### src/rtl/fifo_sync_param.sv
// Parametrised single-clock FIFO with fill count, threshold flags, sticky
// error flags, synchronous flush and selectable first-word-fall-through reads.
module fifo_sync_param #(
  parameter int unsigned DSIZE    = 8,
  parameter int unsigned ASIZE    = 4,
  parameter int unsigned AF_LEVEL = 14,
  parameter int unsigned AE_LEVEL = 2,
  parameter int unsigned FWFT     = 0
) (
  input  logic             clk,
  input  logic             rst,
  input  logic             wr_inc,
  input  logic [DSIZE-1:0] d_input,
  input  logic             rd_inc,
  output logic [DSIZE-1:0] d_output,
  input  logic             flush,
  input  logic             clr_err,
  output logic             wr_full,
  output logic             rd_empty,
  output logic             almost_full,
  output logic             almost_empty,
  output logic [ASIZE:0]   fill_count,
  output logic             overflow,
  output logic             underflow
);

  localparam int unsigned DEPTH = 1 << ASIZE;
  localparam int unsigned CW    = ASIZE + 1;

  logic [DSIZE-1:0] mem_q [DEPTH];

  logic [ASIZE-1:0] wptr_q, wptr_d;
  logic [ASIZE-1:0] rptr_q, rptr_d;
  logic [CW-1:0]    count_q, count_d;
  logic [DSIZE-1:0] dout_q, dout_d;
  logic             ovf_q, ovf_d;
  logic             unf_q, unf_d;
  logic             wr_acc, rd_acc;

  // Flags decode only the registered count, so requests never reach them combinationally.
  assign wr_full      = (count_q == CW'(DEPTH));
  assign rd_empty     = (count_q == '0);
  assign almost_full  = (count_q >= CW'(AF_LEVEL));
  assign almost_empty = (count_q <= CW'(AE_LEVEL));
  assign fill_count   = count_q;
  assign overflow     = ovf_q;
  assign underflow    = unf_q;

  // Next-state for pointers, count, read register and sticky errors; flush overrides requests.
  always_comb begin
    wr_acc  = wr_inc & ~wr_full & ~flush;
    rd_acc  = rd_inc & ~rd_empty & ~flush;
    wptr_d  = wptr_q;
    rptr_d  = rptr_q;
    count_d = count_q;
    dout_d  = dout_q;
    ovf_d   = (ovf_q & ~clr_err) | (wr_inc & wr_full & ~flush);
    unf_d   = (unf_q & ~clr_err) | (rd_inc & rd_empty & ~flush);
    if (flush) begin
      wptr_d  = '0;
      rptr_d  = '0;
      count_d = '0;
    end else begin
      if (wr_acc) wptr_d = wptr_q + ASIZE'(1);
      if (rd_acc) begin
        rptr_d = rptr_q + ASIZE'(1);
        dout_d = mem_q[rptr_q];
      end
      case ({wr_acc, rd_acc})
        2'b10:   count_d = count_q + CW'(1);
        2'b01:   count_d = count_q - CW'(1);
        default: count_d = count_q;
      endcase
    end
  end

  // Control state register with asynchronous active-low reset.
  always_ff @(posedge clk or negedge rst) begin
    if (!rst) begin
      wptr_q  <= '0;
      rptr_q  <= '0;
      count_q <= '0;
      dout_q  <= '0;
      ovf_q   <= 1'b0;
      unf_q   <= 1'b0;
    end else begin
      wptr_q  <= wptr_d;
      rptr_q  <= rptr_d;
      count_q <= count_d;
      dout_q  <= dout_d;
      ovf_q   <= ovf_d;
      unf_q   <= unf_d;
    end
  end

  // Storage array; contents are not reset, only the pointers are.
  always_ff @(posedge clk) begin
    if (wr_acc) mem_q[wptr_q] <= d_input;
  end

  // Read data: registered pop result, or the live head word in FWFT mode.
  always_comb begin
    if (FWFT != 0) d_output = rd_empty ? '0 : mem_q[rptr_q];
    else           d_output = dout_q;
  end

endmodule

### config.mk
export PLATFORM = ihp-sg13g2
export DESIGN_NAME = fifo_sync_param
export DESIGN_NICKNAME = d
export VERILOG_FILES = /design/src/rtl/fifo_sync_param.sv
export SDC_FILE = /design/constraint.sdc
export NUM_CORES = 1
export LEC_CHECK = 0
export ABC_AREA = 1
export BUFFER_PORTS_ARGS = -buffer_cell sg13g2_buf_4
export CAP_MARGIN = 10
export CELL_PAD_IN_SITES_DETAIL_PLACEMENT = 1
export CELL_PAD_IN_SITES_GLOBAL_PLACEMENT = 2
export CORE_UTILIZATION = 44
export DETAILED_ROUTE_END_ITERATION = 10
export GPL_TIMING_DRIVEN = 0
export PLACE_DENSITY_LB_ADDON = 0.1
export SETUP_SLACK_MARGIN = 0.05
export SLEW_MARGIN = 10
export SYNTH_ARGS = -nofsm -noshare
export SYNTH_HDL_FRONTEND = slang
export SYNTH_SLANG_ARGS = --single-unit
### constraint.sdc
create_clock -name clk -period 2.1 [get_ports clk]
set_clock_uncertainty 0.05 [all_clocks]
set_input_delay 0.21 -clock clk [delete_from_list [all_inputs] [get_ports clk]]
set_output_delay 0.21 -clock clk [all_outputs]
set_load 0.03 [all_outputs]
Yosys cells after proc, flatten, opt, wreduce, memory -nomap -nowiden:

Memory sizes are Yosys's and may differ from the RTL's. A register that Yosys moved wholly into a read port is not among the register bits.
Index checks and enable logic that the tools add are counted.

* bits in registers: 15
* RAM bits: 128
* input bits: 14
* output and inout bits: 19
* logic and storage cells: 45
* memories: 1

Memories
* mem_q: words 16, width 8, read ports 1, clocked after Yosys merged registers in 1, wr ports 1, RTL line 30 `logic [DSIZE-1:0] mem_q [DEPTH];`

* add/subtract/negate cells: 4
* order comparisons: 2
* equality and inequality tests: 3
* muxes and demuxes: 8
* bitwise logic cells: 16
* reduce and logical (&&, ||, !) cells: 6

Operators by type and width (number)
* $mux W4: 4
* $and A1 B1 Y1: 10
* $pmux W5 S2: 1
* $add A4 B1 Y4 const B: 2
* $add A5 B1 Y5 const B: 1
* $eq A5 B5 Y1 const B: 1
* $ge A5 B4 Y1 const B: 1
* $le A5 B2 Y1 const B: 1
* $logic_not A5 Y1: 1
* $mux W5: 1
* $sub A5 B1 Y5 const B: 1
* $not A1 Y1: 4
* $reduce_bool A2 Y1: 2
* $reduce_bool A3 Y1: 1
* $eq A2 B1 Y1 const B: 1
* $eq A2 B2 Y1 const B: 1
* $mux W1: 2
* $or A1 B1 Y1: 2
* $reduce_and A2 Y1: 1
* $logic_not A1 Y1: 1

Depth between registers and ports, before layout:

Gate-level depths: netlist (run 1).

* depth in word-level cells: 7
* depth in mapped cells: 12
* mapped depth without buffers: 11

Least setup slack after synthesis (run 1):

OpenSTA, ideal clock, no wires.

* kind: flip-flop to flip-flop
* start point: register count_q[0] (netlist: fill_count[0])
* end point: register count_q[2] (netlist: fill_count[2])
* library setup time: 0.118 ns
* data arrival time: 1.156 ns
* required time: 1.932 ns
* slack: 0.776 ns
* stages on the path, launching flop included: 12
* buffers on the path: 1
* period minus slack after synthesis: 1.324 ns
* cell sequence: dfrbpq_1 buf_8 nor2_2 inv_2 nor2_2 nor2_2 nand2_2 nand2_2 a21oi_1 or2_1 nand2_1 nand2_1

* longest elaborated chain between the ends: 7
* elaborated cells between the ends (all ways): 15
* those cells by class: add/sub: 2; eq/ne: 3; mux: 2; bitwise: 6; reduce/logical: 2

Ends and longest elaborated chain
* start: declaration: RTL line 34 `logic [CW-1:0] count_q, count_d;`
* start signal: assignment: RTL line 89 `count_q <= count_d;`
* $logic_not A5 Y1 (*): RTL line 42 `assign rd_empty = (count_q == '0);`
* via rd_empty: RTL line 19 `output logic rd_empty,`
* $not A1 Y1 (*): RTL line 52 `rd_acc = rd_inc & ~rd_empty & ~flush;`
* $and A1 B1 Y1 (*) (2 in a row): RTL line 52
* $eq A2 B1 Y1 or $eq A2 B2 Y1 (tied branches): RTL line 69 `case ({wr_acc, rd_acc})`
* $pmux W5 S2: RTL line 69
* $mux W5: RTL line 59 `if (flush) begin`

Mark *: on every way through the listed nets, which the timed path passes. The rest lies on a longest branch.
A chain may end at the register's enable or synchronous reset.

==> run_results.csv, run 1 <==
group,metric,value,unit
drt,wire_per_inst,30.7,um
cts,clockRootBuffer,"buf_8",
power,peakVddDrop,10400,uV
timing,grt_setup_unrepaired,"false",
final_layout,drive_gt1_share,14.0,%
global_routing,grt_use_total,10.5,%
final_layout,finish.utilization,56.3,%
floorplanning,coreArea,29300,um^2
global_routing,grt_pass1_wl,49.9,mm
timing,drv_slew,0,
run_status,violations,"max-fanout violations",
synthesis,yosysTopAreaCell,"dfrbpq_1",
drt,num_vias,6331,
placed_design,dp_hpwl,25.6,mm
floorplanning,die_area,43300,um^2
global_routing,gr-total-overflow,0,
power,intPower,7.05,mW
power,p_clk_share,36.3,%
final_layout,multi_input_area,5010,um^2
power,powerDensity,552,nW/um^2
synthesis,syn_area_per_cell,16.3,um^2
synthesis,synth_area_leaders,"dfrbpq_1 (56%), nand2_1 (9.3%), o21ai_1 (9.3%)",
final_layout,diodes,0,
power,pwr-share-seq,48.3,%
final_layout,regArea,7400,um^2
drt,ant_nets,0,
setup_path,slowest_delay,0.27,ns
final_layout,areaGrowthSynthToFinish,25.3,%
floorplanning,initial_core_util,44.9,%
synthesis,synth_cells,807,
placed_design,place_area,14900,um^2
timing,worst_hold_slack,0.0700,ns
drt,firstDrtPassIters,4,
synthesis,synth.distinct_cells,29,
synthesis,ys_seq_area_share,56.2,%
floorplanning,die_w,208,um
cts,cts_tree,"built",
floorplanning,tap-cell-count,0,
synthesis,synth_common_cells,"nand2_1 (169), dfrbpq_1 (151), o21ai_1 (135)",
timing,fmax,548,MHz
setup_path,cp-end-kind,"flip-flop",
power,swShare,22.6,%
placed_design,gp_congestion,0.461,
floorplanning,placementRows,45,
drt,routed_wl,33.0,mm
power,leakagePower,792,nW
cts,cts.htree.levels,5,
synthesis,ys_warn_count,1,
setup_path,worstSetupPathType,"flip-flop to flip-flop",
power,total_power,9.11,mW
setup_path,required,2.28,ns
cts,cts_inserted_buffers,49,
drt,drc,0,
job,cap_violations,0,
cts,hold_buffers,3,
setup_path,cp_max_fo,8,
floorplanning,fp.dieH,208,um
placed_design,port_buffers,31,
timing,tns,0,ns
final_layout,nets,1083,
global_routing,grt_pass1_vias,6789,
setup_path,crit_chain,"buf_2, buf_1, nor2_2, buf_2, buf_1, a21oi_1, nand3_1, nand3_1, a22oi_1",
timing,hold_viol,0,
global_routing,grt_max_degree,17,
run_status,status,"complete, but fails checks",
timing,max_slew_margin,86.5,%
cts,clkLatencyLatePin,0.37,ns
power,p_comb_share,15.4,%
timing,period_share,86.9,%
synthesis,synth_area,13200,um^2
timing,setup_viol,0,
cts,clock_path_buffers,3,
timing,tightest_slew,0.338,ns
cts,clock_sinks,151,
hold_path,min_path_type,"primary input to flip-flop",
synthesis,synth.most_common_cell,"nand2_1",
drt,drt_iter0_drc,293,
global_routing,antenna_found_initial,0,
synthesis,synth_top_flop_cell,"dfrbpq_1",
setup_path,startpoint_type,"flip-flop",
final_layout,design_area,16500,um^2
timing,post-route-min-period,1.83,ns
synthesis,synth-seq-cells,151,
timing,drv_fanout,1,
cts,cts_setup_buffers,0,
synthesis,yosysTopAreaCellShare,56.2,%
cts,cts_resized,0,
floorplanning,io_pins,33,
final_layout,fill_cells,1974,
setup_path,worst_path_max_delay_cell,"buf_1",
power,power.switching,2.06,mW
cts,clk_pin_slew,0.03,ns
drt,vias_per_cell,5.88,
setup_path,cp.arrival,2.00,ns
critical path, delay by kind of cell (launching register included):
family / cells / cell delay, ns
buffers and inverters: 4 / 0.68
and+or+nand+nor: 3 / 0.45
AOI/OAI and AO/OA: 2 / 0.28
DFF: 1 / 0.21
power by group through the flow:
stage	clock [mW]	combinational [mW]	sequential [mW]
finish	3.30	1.41	4.40
global route	3.44	1.56	4.42
CTS	3.31	1.42	4.40
detailed placement	0	1.40	4.43
global placement	0	1.31	4.42
floorplan	0	0.736	4.49
registers in the layout, summed over array words and instances (netlist names):
signal	flops
fill_count	5
mem_q	128
underflow	1
rptr_q	4
overflow	1
d_output	8
wptr_q	4
logic make-up after synthesis:
logic type | Yosys count | share of synthesized area [%]
simple gates | 370 | 23.6
compound gates | 202 | 14.4
flops | 151 | 56.2
buf+inv | 82 | 5.70
xor+xnor | 1 | 0.110
other cells | 1 | 0.0551
layout by cell type (no fill, tap or decap), drive strengths merged:
| cell | synthesis | layout |
|---|---|---|
| xnor2 | 1 | 1 |
| nor2 | 38 | 38 |
| a221oi | 3 | 3 |
| nand2b | 55 | 55 |
| dlygate4sd3 | 0 | 3 |
| buf | 47 | 177 |
| and2 | 6 | 6 |
| nor3 | 6 | 6 |
| nand2 | 191 | 191 |
| nor2b | 5 | 5 |
| tiehi | 1 | 128 |
| dfrbpq | 151 | 151 |
| o21ai | 135 | 135 |
| a22oi | 17 | 17 |
| inv | 35 | 44 |
| and3 | 1 | 1 |
| a21oi | 47 | 47 |
| or2 | 1 | 1 |
| nand3 | 67 | 67 |
per-stage QoR:
step	worst slack (ns)	std cells
2_1_floorplan	0.776	934
3_3_place_gp	0.547	965
5_1_grt	0.158	1076
4_1_cts	0.272	1076
3_5_place_dp	0.299	1015
6_report	0.275	1076
area by class of cell:
cell class	count	share of cell area (%)
Sequential cell	151	44.8
Clock inverter	9	0.297
Buffer	47	3.28
Tie cell	128	5.63
Inverter	35	1.28
Clock buffer	49	9.11
Timing Repair Buffer	84	5.22
Multi-Input combinational cell	573	30.4
worst paths after layout:
kind	slack, ns	start	cells after the start	end
worst max-delay path	0.27	rptr_q[0]	9	d_output[6]
worst min-delay path	0.07	wr_inc	4	overflow
worst max register to register	0.27	rptr_q[0]	9	d_output[6]
worst min register to register	0.24	mem_q[9][6]	2	mem_q[9][6]
max in group asynchronous	1.52	rst	3	d_output[1]
min in group asynchronous	0.14	rst	2	fill_count[4]
per-layer routing:
metal,wire (um),GRT usage [%],up-vias
Metal4,1110,0.584,2
Metal3,14900,17.3,91
Metal1,-,-,3226
Metal5,11,0,-
Metal2,17000,24.9,3012
Note: power is estimated with default switching activity, not from simulation.
==> run 2, diff against run 1 <==
Settings changed: REMOVE_ABC_BUFFERS from default to 1.
==> run 2 against run 1 <==
Effect of this change: the run still ends with max-fanout violations unresolved; non-clock buffer count decreased by 7; final area decreased by 1.2%; final cell count decreased by 0.65%; total power down 0.65%; count of clock-buffer cells in the layout did not move; setup slack worse by 0.054 ns; via count decreased by 1.4%; global-route usage is 0.44 points lower; core utilization is 0.66 points lower.
==> run_results.csv, run 2 (same netlist as run 1, synthesis figures left out) <==
group,metric,value,unit
run_status,status,"complete, but fails checks",
run_status,violations,"max-fanout violations",
setup_path,startpoint_type,"flip-flop",
cts,clock_path_buffers,3,
hold_path,min_path_type,"primary input to flip-flop",
setup_path,slowest_delay,0.20,ns
power,powerDensity,555,nW/um^2
floorplanning,die_area,43300,um^2
final_layout,areaGrowthSynthToFinish,23.9,%
power,peakVddDrop,12800,uV
global_routing,grt_use_total,10.1,%
floorplanning,fp.dieH,208,um
placed_design,dp_hpwl,24.0,mm
global_routing,grt_pass1_vias,6622,
power,p_comb_share,15.2,%
drt,metal4_length,903,um
job,cap_violations,0,
hold_path,hold_depth,4,
setup_path,r2r-end,"d_output[1]",
cts,clockRootBuffer,"buf_8",
power,power.switching,2.01,mW
global_routing,antenna_found_initial,0,
power,p_clk_share,36.3,%
setup_path,required,2.30,ns
power,intPower,7.04,mW
final_layout,final_cell_mix,"nand2_1 (169), dfrbpq_1 (151), o21ai_1 (135)",
timing,drv_fanout,1,
final_layout,fill_cells,1969,
setup_path,crit_buf_inv,7,
drt,num_vias,6240,
final_layout,largest_reg_flops,128,
hold_path,worstHoldEndpoint,"overflow",
hold_path,hold_path_startpoint,"wr_inc",
floorplanning,die_w,208,um
setup_path,cp_max_fo,8,
cts,cts_inserted_buffers,49,
cts,clkLatencyLatePin,0.37,ns
timing,max_slew_margin,89.2,%
final_layout,diodes,0,
power,pwr-share-seq,48.5,%
setup_path,r2r_slack,0.22,ns
timing,drv_slew,0,
drt,routed_wl,31.7,mm
final_layout,nets,1076,
global_routing,gr-total-overflow,0,
drt,wire_per_inst,29.6,um
cts,clk_pin_slew,0.03,ns
global_routing,grt_pass1_wl,48.1,mm
timing,period_share,89.5,%
setup_path,reg2reg_from,"rptr_q[1]",
floorplanning,tap-cell-count,0,
drt,vias_per_cell,5.84,
final_layout,final_cells,1069,
drt,drc,0,
cts,cts_setup_buffers,0,
timing,tightest_slew,0.272,ns
setup_path,r2r_cells,14,
floorplanning,coreArea,29300,um^2
cts,cts.htree.levels,5,
timing,hold_viol,0,
drt,ant_nets,0,
cts,cts_tree,"built",
setup_path,worstSetupPathType,"flip-flop to flip-flop",
timing,fmax,532,MHz
timing,post-route-min-period,1.88,ns
drt,wl_metal3,14.1,mm
timing,worst_hold_slack,0.0584,ns
setup_path,cp-end-kind,"flip-flop",
floorplanning,placementRows,45,
final_layout,final_common_cell,"nand2_1",
timing,setup_viol,0,
drt,drt_iter0_drc,274,
final_layout,finish.utilization,55.7,%
global_routing,grt_max_degree,17,
floorplanning,io_pins,33,
power,leakagePower,806,nW
power,swShare,22.2,%
setup_path,cp_top_family,"buffers and inverters",
final_layout,regMostFlops,"mem_q",
setup_path,cp.arrival,2.07,ns
timing,grt_setup_unrepaired,"false",
setup_path,crit_chain,"inv_1, buf_2, buf_4, buf_2, nor2_2, buf_2, buf_4, buf_2, nand2_1, nand2_1, a21oi_1, a21oi_1, a21oi_1, a21oi_1",
drt,wl_metal2,16.6,mm
floorplanning,initial_core_util,44.9,%
setup_path,worst_path_max_delay_cell,"dfrbpq_1",
drt,firstDrtPassIters,4,
cts,clock_sinks,151,
placed_design,port_buffers,32,
power,total_power,9.06,mW
placed_design,gp_congestion,0.462,
placed_design,dp.cells,1008,
final_layout,drive_gt1_share,13.8,%
[run 2: how the worst max path moves through the flow]
stage | from | endpoint | slack [ns] | cells past startpoint
after global routing | rptr_q[1] | d_output[2] | 0.06 | 13
after floorplan | rptr_q[0] | d_output[0] | 0.47 | 8
after global placement | rptr_q[0] | d_output[2] | -0.77 | 7
final | rptr_q[1] | d_output[1] | 0.22 | 14
after detailed placement | rptr_q[1] | d_output[2] | -0.31 | 13
after CTS | rptr_q[0] | d_output[0] | 0.07 | 11
[run 2: power by group through the flow]
stage                     logic, mW  registers, mW  clock network, mW
after floorplan               0.648           4.52                  0
after global placement         1.19           4.49                  0
after detailed placement       1.36           4.42                  0
after CTS                      1.38           4.39               3.31
after global routing           1.54           4.41               3.45
final                          1.37           4.39               3.29
[run 2: timing repair]
action                                  CTS  global route
hold buffers                              3             0
endpoints found under the setup margin    8             8
gates resized for setup                  11             9
hold endpoints to repair                  6             0
[run 2: layout make-up]
type / instances / area, um^2 / share of cell area (%)
timing repair buffer: 124 / 1210 / 7.42
clock buffer: 49 / 1500 / 9.22
inverter: 35 / 210 / 1.29
tie: 128 / 929 / 5.69
clock inverter: 9 / 49.0 / 0.300
multi-input combinational: 573 / 5010 / 30.7
sequential: 151 / 7400 / 45.3
[run 2: per-stage QoR]
| step | worst slack, ns | TNS (ns) | cell area (um^2) |
|---|---|---|---|
| after floorplan | 0.470 | 0 | 13600 |
| after CTS | 0.0747 | 0 | 16300 |
| after global routing | 0.0592 | 0 | 16300 |
| final | 0.221 | 0 | 16300 |
| after detailed placement | -0.307 | -1.88 | 14700 |
| after global placement | -0.765 | -5.69 | 14000 |
[run 2: routing by layer]
metal,up-vias,GRT usage (%),share of wire [%]
Metal1,3205,-,-
Metal2,2954,25.0,53
Metal3,81,15.9,45
Metal4,0,0.379,2.9
Metal5,-,0,0
[run 2: worst min-delay path, cell delays in order]
cell	delay [ns]
buf_4	0.06
nor2b_2	0.09
nand2_1	0.04
o21ai_1	0.04
==> run 3, diff against run 2 <==
Settings changed: ABC_AREA 1 to default, CELL_PAD_IN_SITES_GLOBAL_PLACEMENT 2 to 1, CORE_UTILIZATION 44 to 55, MAX_ROUTING_LAYER from default to Metal4.
==> run 3 against run 2 <==
Effect of this change: setup slack got worse by 0.025 ns; area after synthesis fell by 1.7%; critical path depth fell by 7; first-iteration DRC count fell by 23%; final area fell by 2.6%; sequential share of layout area rose by 1.2 points; the flow still finishes with violations (max-fanout violations); register-to-register slack got worse by 0.02 ns; die area fell by 18%; synthesized cell count fell by 40%.
==> run_results.csv, run 3 <==
group,metric,value,unit
floorplanning,coreArea,23200,um^2
timing,drv_fanout,1,
global_routing,gr-total-overflow,0,
setup_path,reg2reg_from,"fill_count[0]",
placed_design,port_buffers,32,
cts,cts_tree,"built",
placed_design,dp.cells,632,
cts,clk_pin_slew,0.02,ns
setup_path,cp_max_fo,8,
drt,num_vias,4368,
cts,clock_sinks,151,
synthesis,yosysTopAreaCell,"dfrbpq_1",
synthesis,synth.distinct_cells,33,
timing,tightest_slew,0.557,ns
power,powerDensity,556,nW/um^2
final_layout,final_cell_mix,"dfrbpq_1 (151), mux2_1 (139), tiehi (128)",
job,cap_violations,0,
final_layout,areaGrowthSynthToFinish,22.8,%
drt,drt_iter0_drc,210,
drt,wire_per_inst,34.2,um
final_layout,multi_input_area,4980,um^2
setup_path,cp.arrival,2.10,ns
global_routing,grt_use_total,13.0,%
drt,routed_wl,24.1,mm
drt,vias_per_cell,6.20,
global_routing,grt_max_degree,17,
timing,fmax,525,MHz
power,peakVddDrop,11500,uV
power,leakagePower,512,nW
setup_path,crit_start,"flush",
timing,setup_viol,0,
final_layout,regMostFlops,"mem_q",
setup_path,startpoint_type,"primary input",
synthesis,syn_area_per_cell,26.5,um^2
placed_design,gp_congestion,0.560,
synthesis,synth-seq-cells,151,
placed_design,dp_hpwl,16.4,mm
final_layout,largest_reg_flops,128,
global_routing,antenna_found_initial,0,
synthesis,ys_warn_count,1,
cts,clkLatencyLatePin,0.37,ns
cts,clockRootBuffer,"buf_8",
setup_path,required,2.30,ns
run_status,status,"complete, but fails checks",
timing,max_slew_margin,77.8,%
final_layout,finish.utilization,68.7,%
global_routing,grt_pass1_wl,36.8,mm
floorplanning,fp.dieH,188,um
placed_design,place_ws,-0.180,ns
timing,grt_setup_unrepaired,"false",
floorplanning,io_pins,33,
setup_path,slowest_delay,0.48,ns
synthesis,synth_area,13000,um^2
final_layout,diodes,0,
power,total_power,8.83,mW
timing,period_share,90.7,%
timing,post-route-min-period,1.90,ns
hold_path,min_path_type,"primary input to flip-flop",
cts,cts.htree.levels,5,
drt,firstDrtPassIters,4,
final_layout,nets,712,
cts,cts_inserted_buffers,49,
drt,drc,0,
setup_path,cp-end-kind,"flip-flop",
run_status,violations,"max-fanout violations",
drt,ant_nets,0,
floorplanning,die_area,35500,um^2
final_layout,final_common_cell,"dfrbpq_1",
floorplanning,die_w,188,um
setup_path,crit_buf_inv,3,
synthesis,ys_seq_area_share,57.1,%
synthesis,synth_area_leaders,"dfrbpq_1 (57%), mux2_1 (19%), mux4_1 (12%)",
hold_path,hold_path_startpoint,"rd_inc",
setup_path,crit_cells,7,
floorplanning,placementRows,40,
setup_path,worst_path_max_delay_cell,"nor3_2",
timing,hold_viol,0,
timing,drv_slew,0,
timing,finalWorstSetupSlack,0.196,ns
cts,clock_path_buffers,3,
synthesis,synth.most_common_cell,"dfrbpq_1",
floorplanning,tap-cell-count,0,
synthesis,synth_top_flop_cell,"dfrbpq_1",
final_layout,fill_cells,1206,
hold_path,hold_depth,4,
floorplanning,initial_core_util,55.9,%
final_layout,regArea,7400,um^2
final_layout,final_cells,705,
synthesis,yosysTopAreaCellShare,57.1,%
setup_path,crit_chain,"dlygate4sd3_1, buf_4, buf_1, nand2b_2, or4_1, nor3_2, mux2_1",
setup_path,worstSetupPathType,"primary input to flip-flop",
setup_path,cp_top_family,"simple AND/OR/NAND/NOR gates",
global_routing,grt_pass1_vias,4857,
synthesis,synth_common_cells,"dfrbpq_1 (151), mux2_1 (139), mux4_1 (40)",
setup_path,r2r_cells,7,
final_layout,drive_gt1_share,13.6,%
synthesis,synth_cells,488,
run 3: cell count changes in the layout (fill, tap and decap cells not counted), sizes merged, moves of 45 or more:
cell    before  now
mux2         0  139
o21ai      135    7
nand2      191   17
nand3       67    7
nand2b      55    5
buf        170  125
run 3: final timing paths:
check	to	slack, ns
worst max-delay path	mem_q[15][2]	0.20
worst min-delay path	fill_count[1]	0.11
worst max register to register	mem_q[15][2]	0.20
worst min register to register	overflow	0.25
max in group asynchronous	fill_count[1]	0.64
min in group asynchronous	d_output[5]	0.38
run 3: cells by family after synthesis:
group / Yosys count / share of synthesized area [%]
other: 1 / 0.0560
AO/OA/AOI/OAI: 16 / 1.22
buffers and inverters: 64 / 4.48
flip-flops: 151 / 57.1
XOR/XNOR: 8 / 0.897
AND/OR/NAND/NOR: 69 / 4.99
multiplexers: 179 / 31.2
run 3: per-layer routing:
metal | vias up | global-route usage (%) | wire, um
Metal2 | 2051 | 25.3 | 13900
Metal5 | - | - | 0
Metal1 | 2239 | - | -
Metal3 | 78 | 13.4 | 9680
Metal4 | 0 | 0.126 | 518
run 3: worst reg2reg max path, stage by stage (launching register included):
cell and delay, ns:
dfrbpq_1 0.22, buf_1 0.19, nor4_2 0.12, nand2_2 0.09
inv_4 0.06, or4_1 0.30, nor3_2 0.48, mux2_1 0.26
run 3: area by class of cell:
class | instances | share of cell area [%]
Sequential cell | 151 | 46.5
Multi-Input combinational cell | 272 | 31.3
Clock buffer | 49 | 9.46
Timing Repair Buffer | 86 | 6.15
Tie cell | 128 | 5.84
Inverter | 10 | 0.377
Clock inverter | 9 | 0.308
run 3: power by group:
| group | internal, mW | switching [mW] |
|---|---|---|
| Sequential | 4.35 | 0.132 |
| Clock | 2.27 | 0.989 |
| Combinational | 0.612 | 0.480 |
| Total | 7.23 | 1.60 |
run 3: repair_timing:
item                                    4_1_cts  5_1_grt
gates resized for setup                       1        2
endpoints found under the setup margin       20       23
setup buffers                                 4        1
hold endpoints to repair                     13        0
hold buffers                                 10        0
pin swaps                                     2        1
run 3: through the flow:
| stage | hold slack [ns] | TNS (ns) | area, um^2 |
|---|---|---|---|
| 5_1_grt | 0.0978 | 0 | 15900 |
| 3_3_place_gp | 0.235 | -3.48 | 13800 |
| 4_1_cts | 0.0914 | 0 | 15900 |
| 6_report | 0.113 | 0 | 15900 |
| 2_1_floorplan | 0.213 | 0 | 13400 |
| 3_5_place_dp | 0.243 | -1.38 | 14100 |
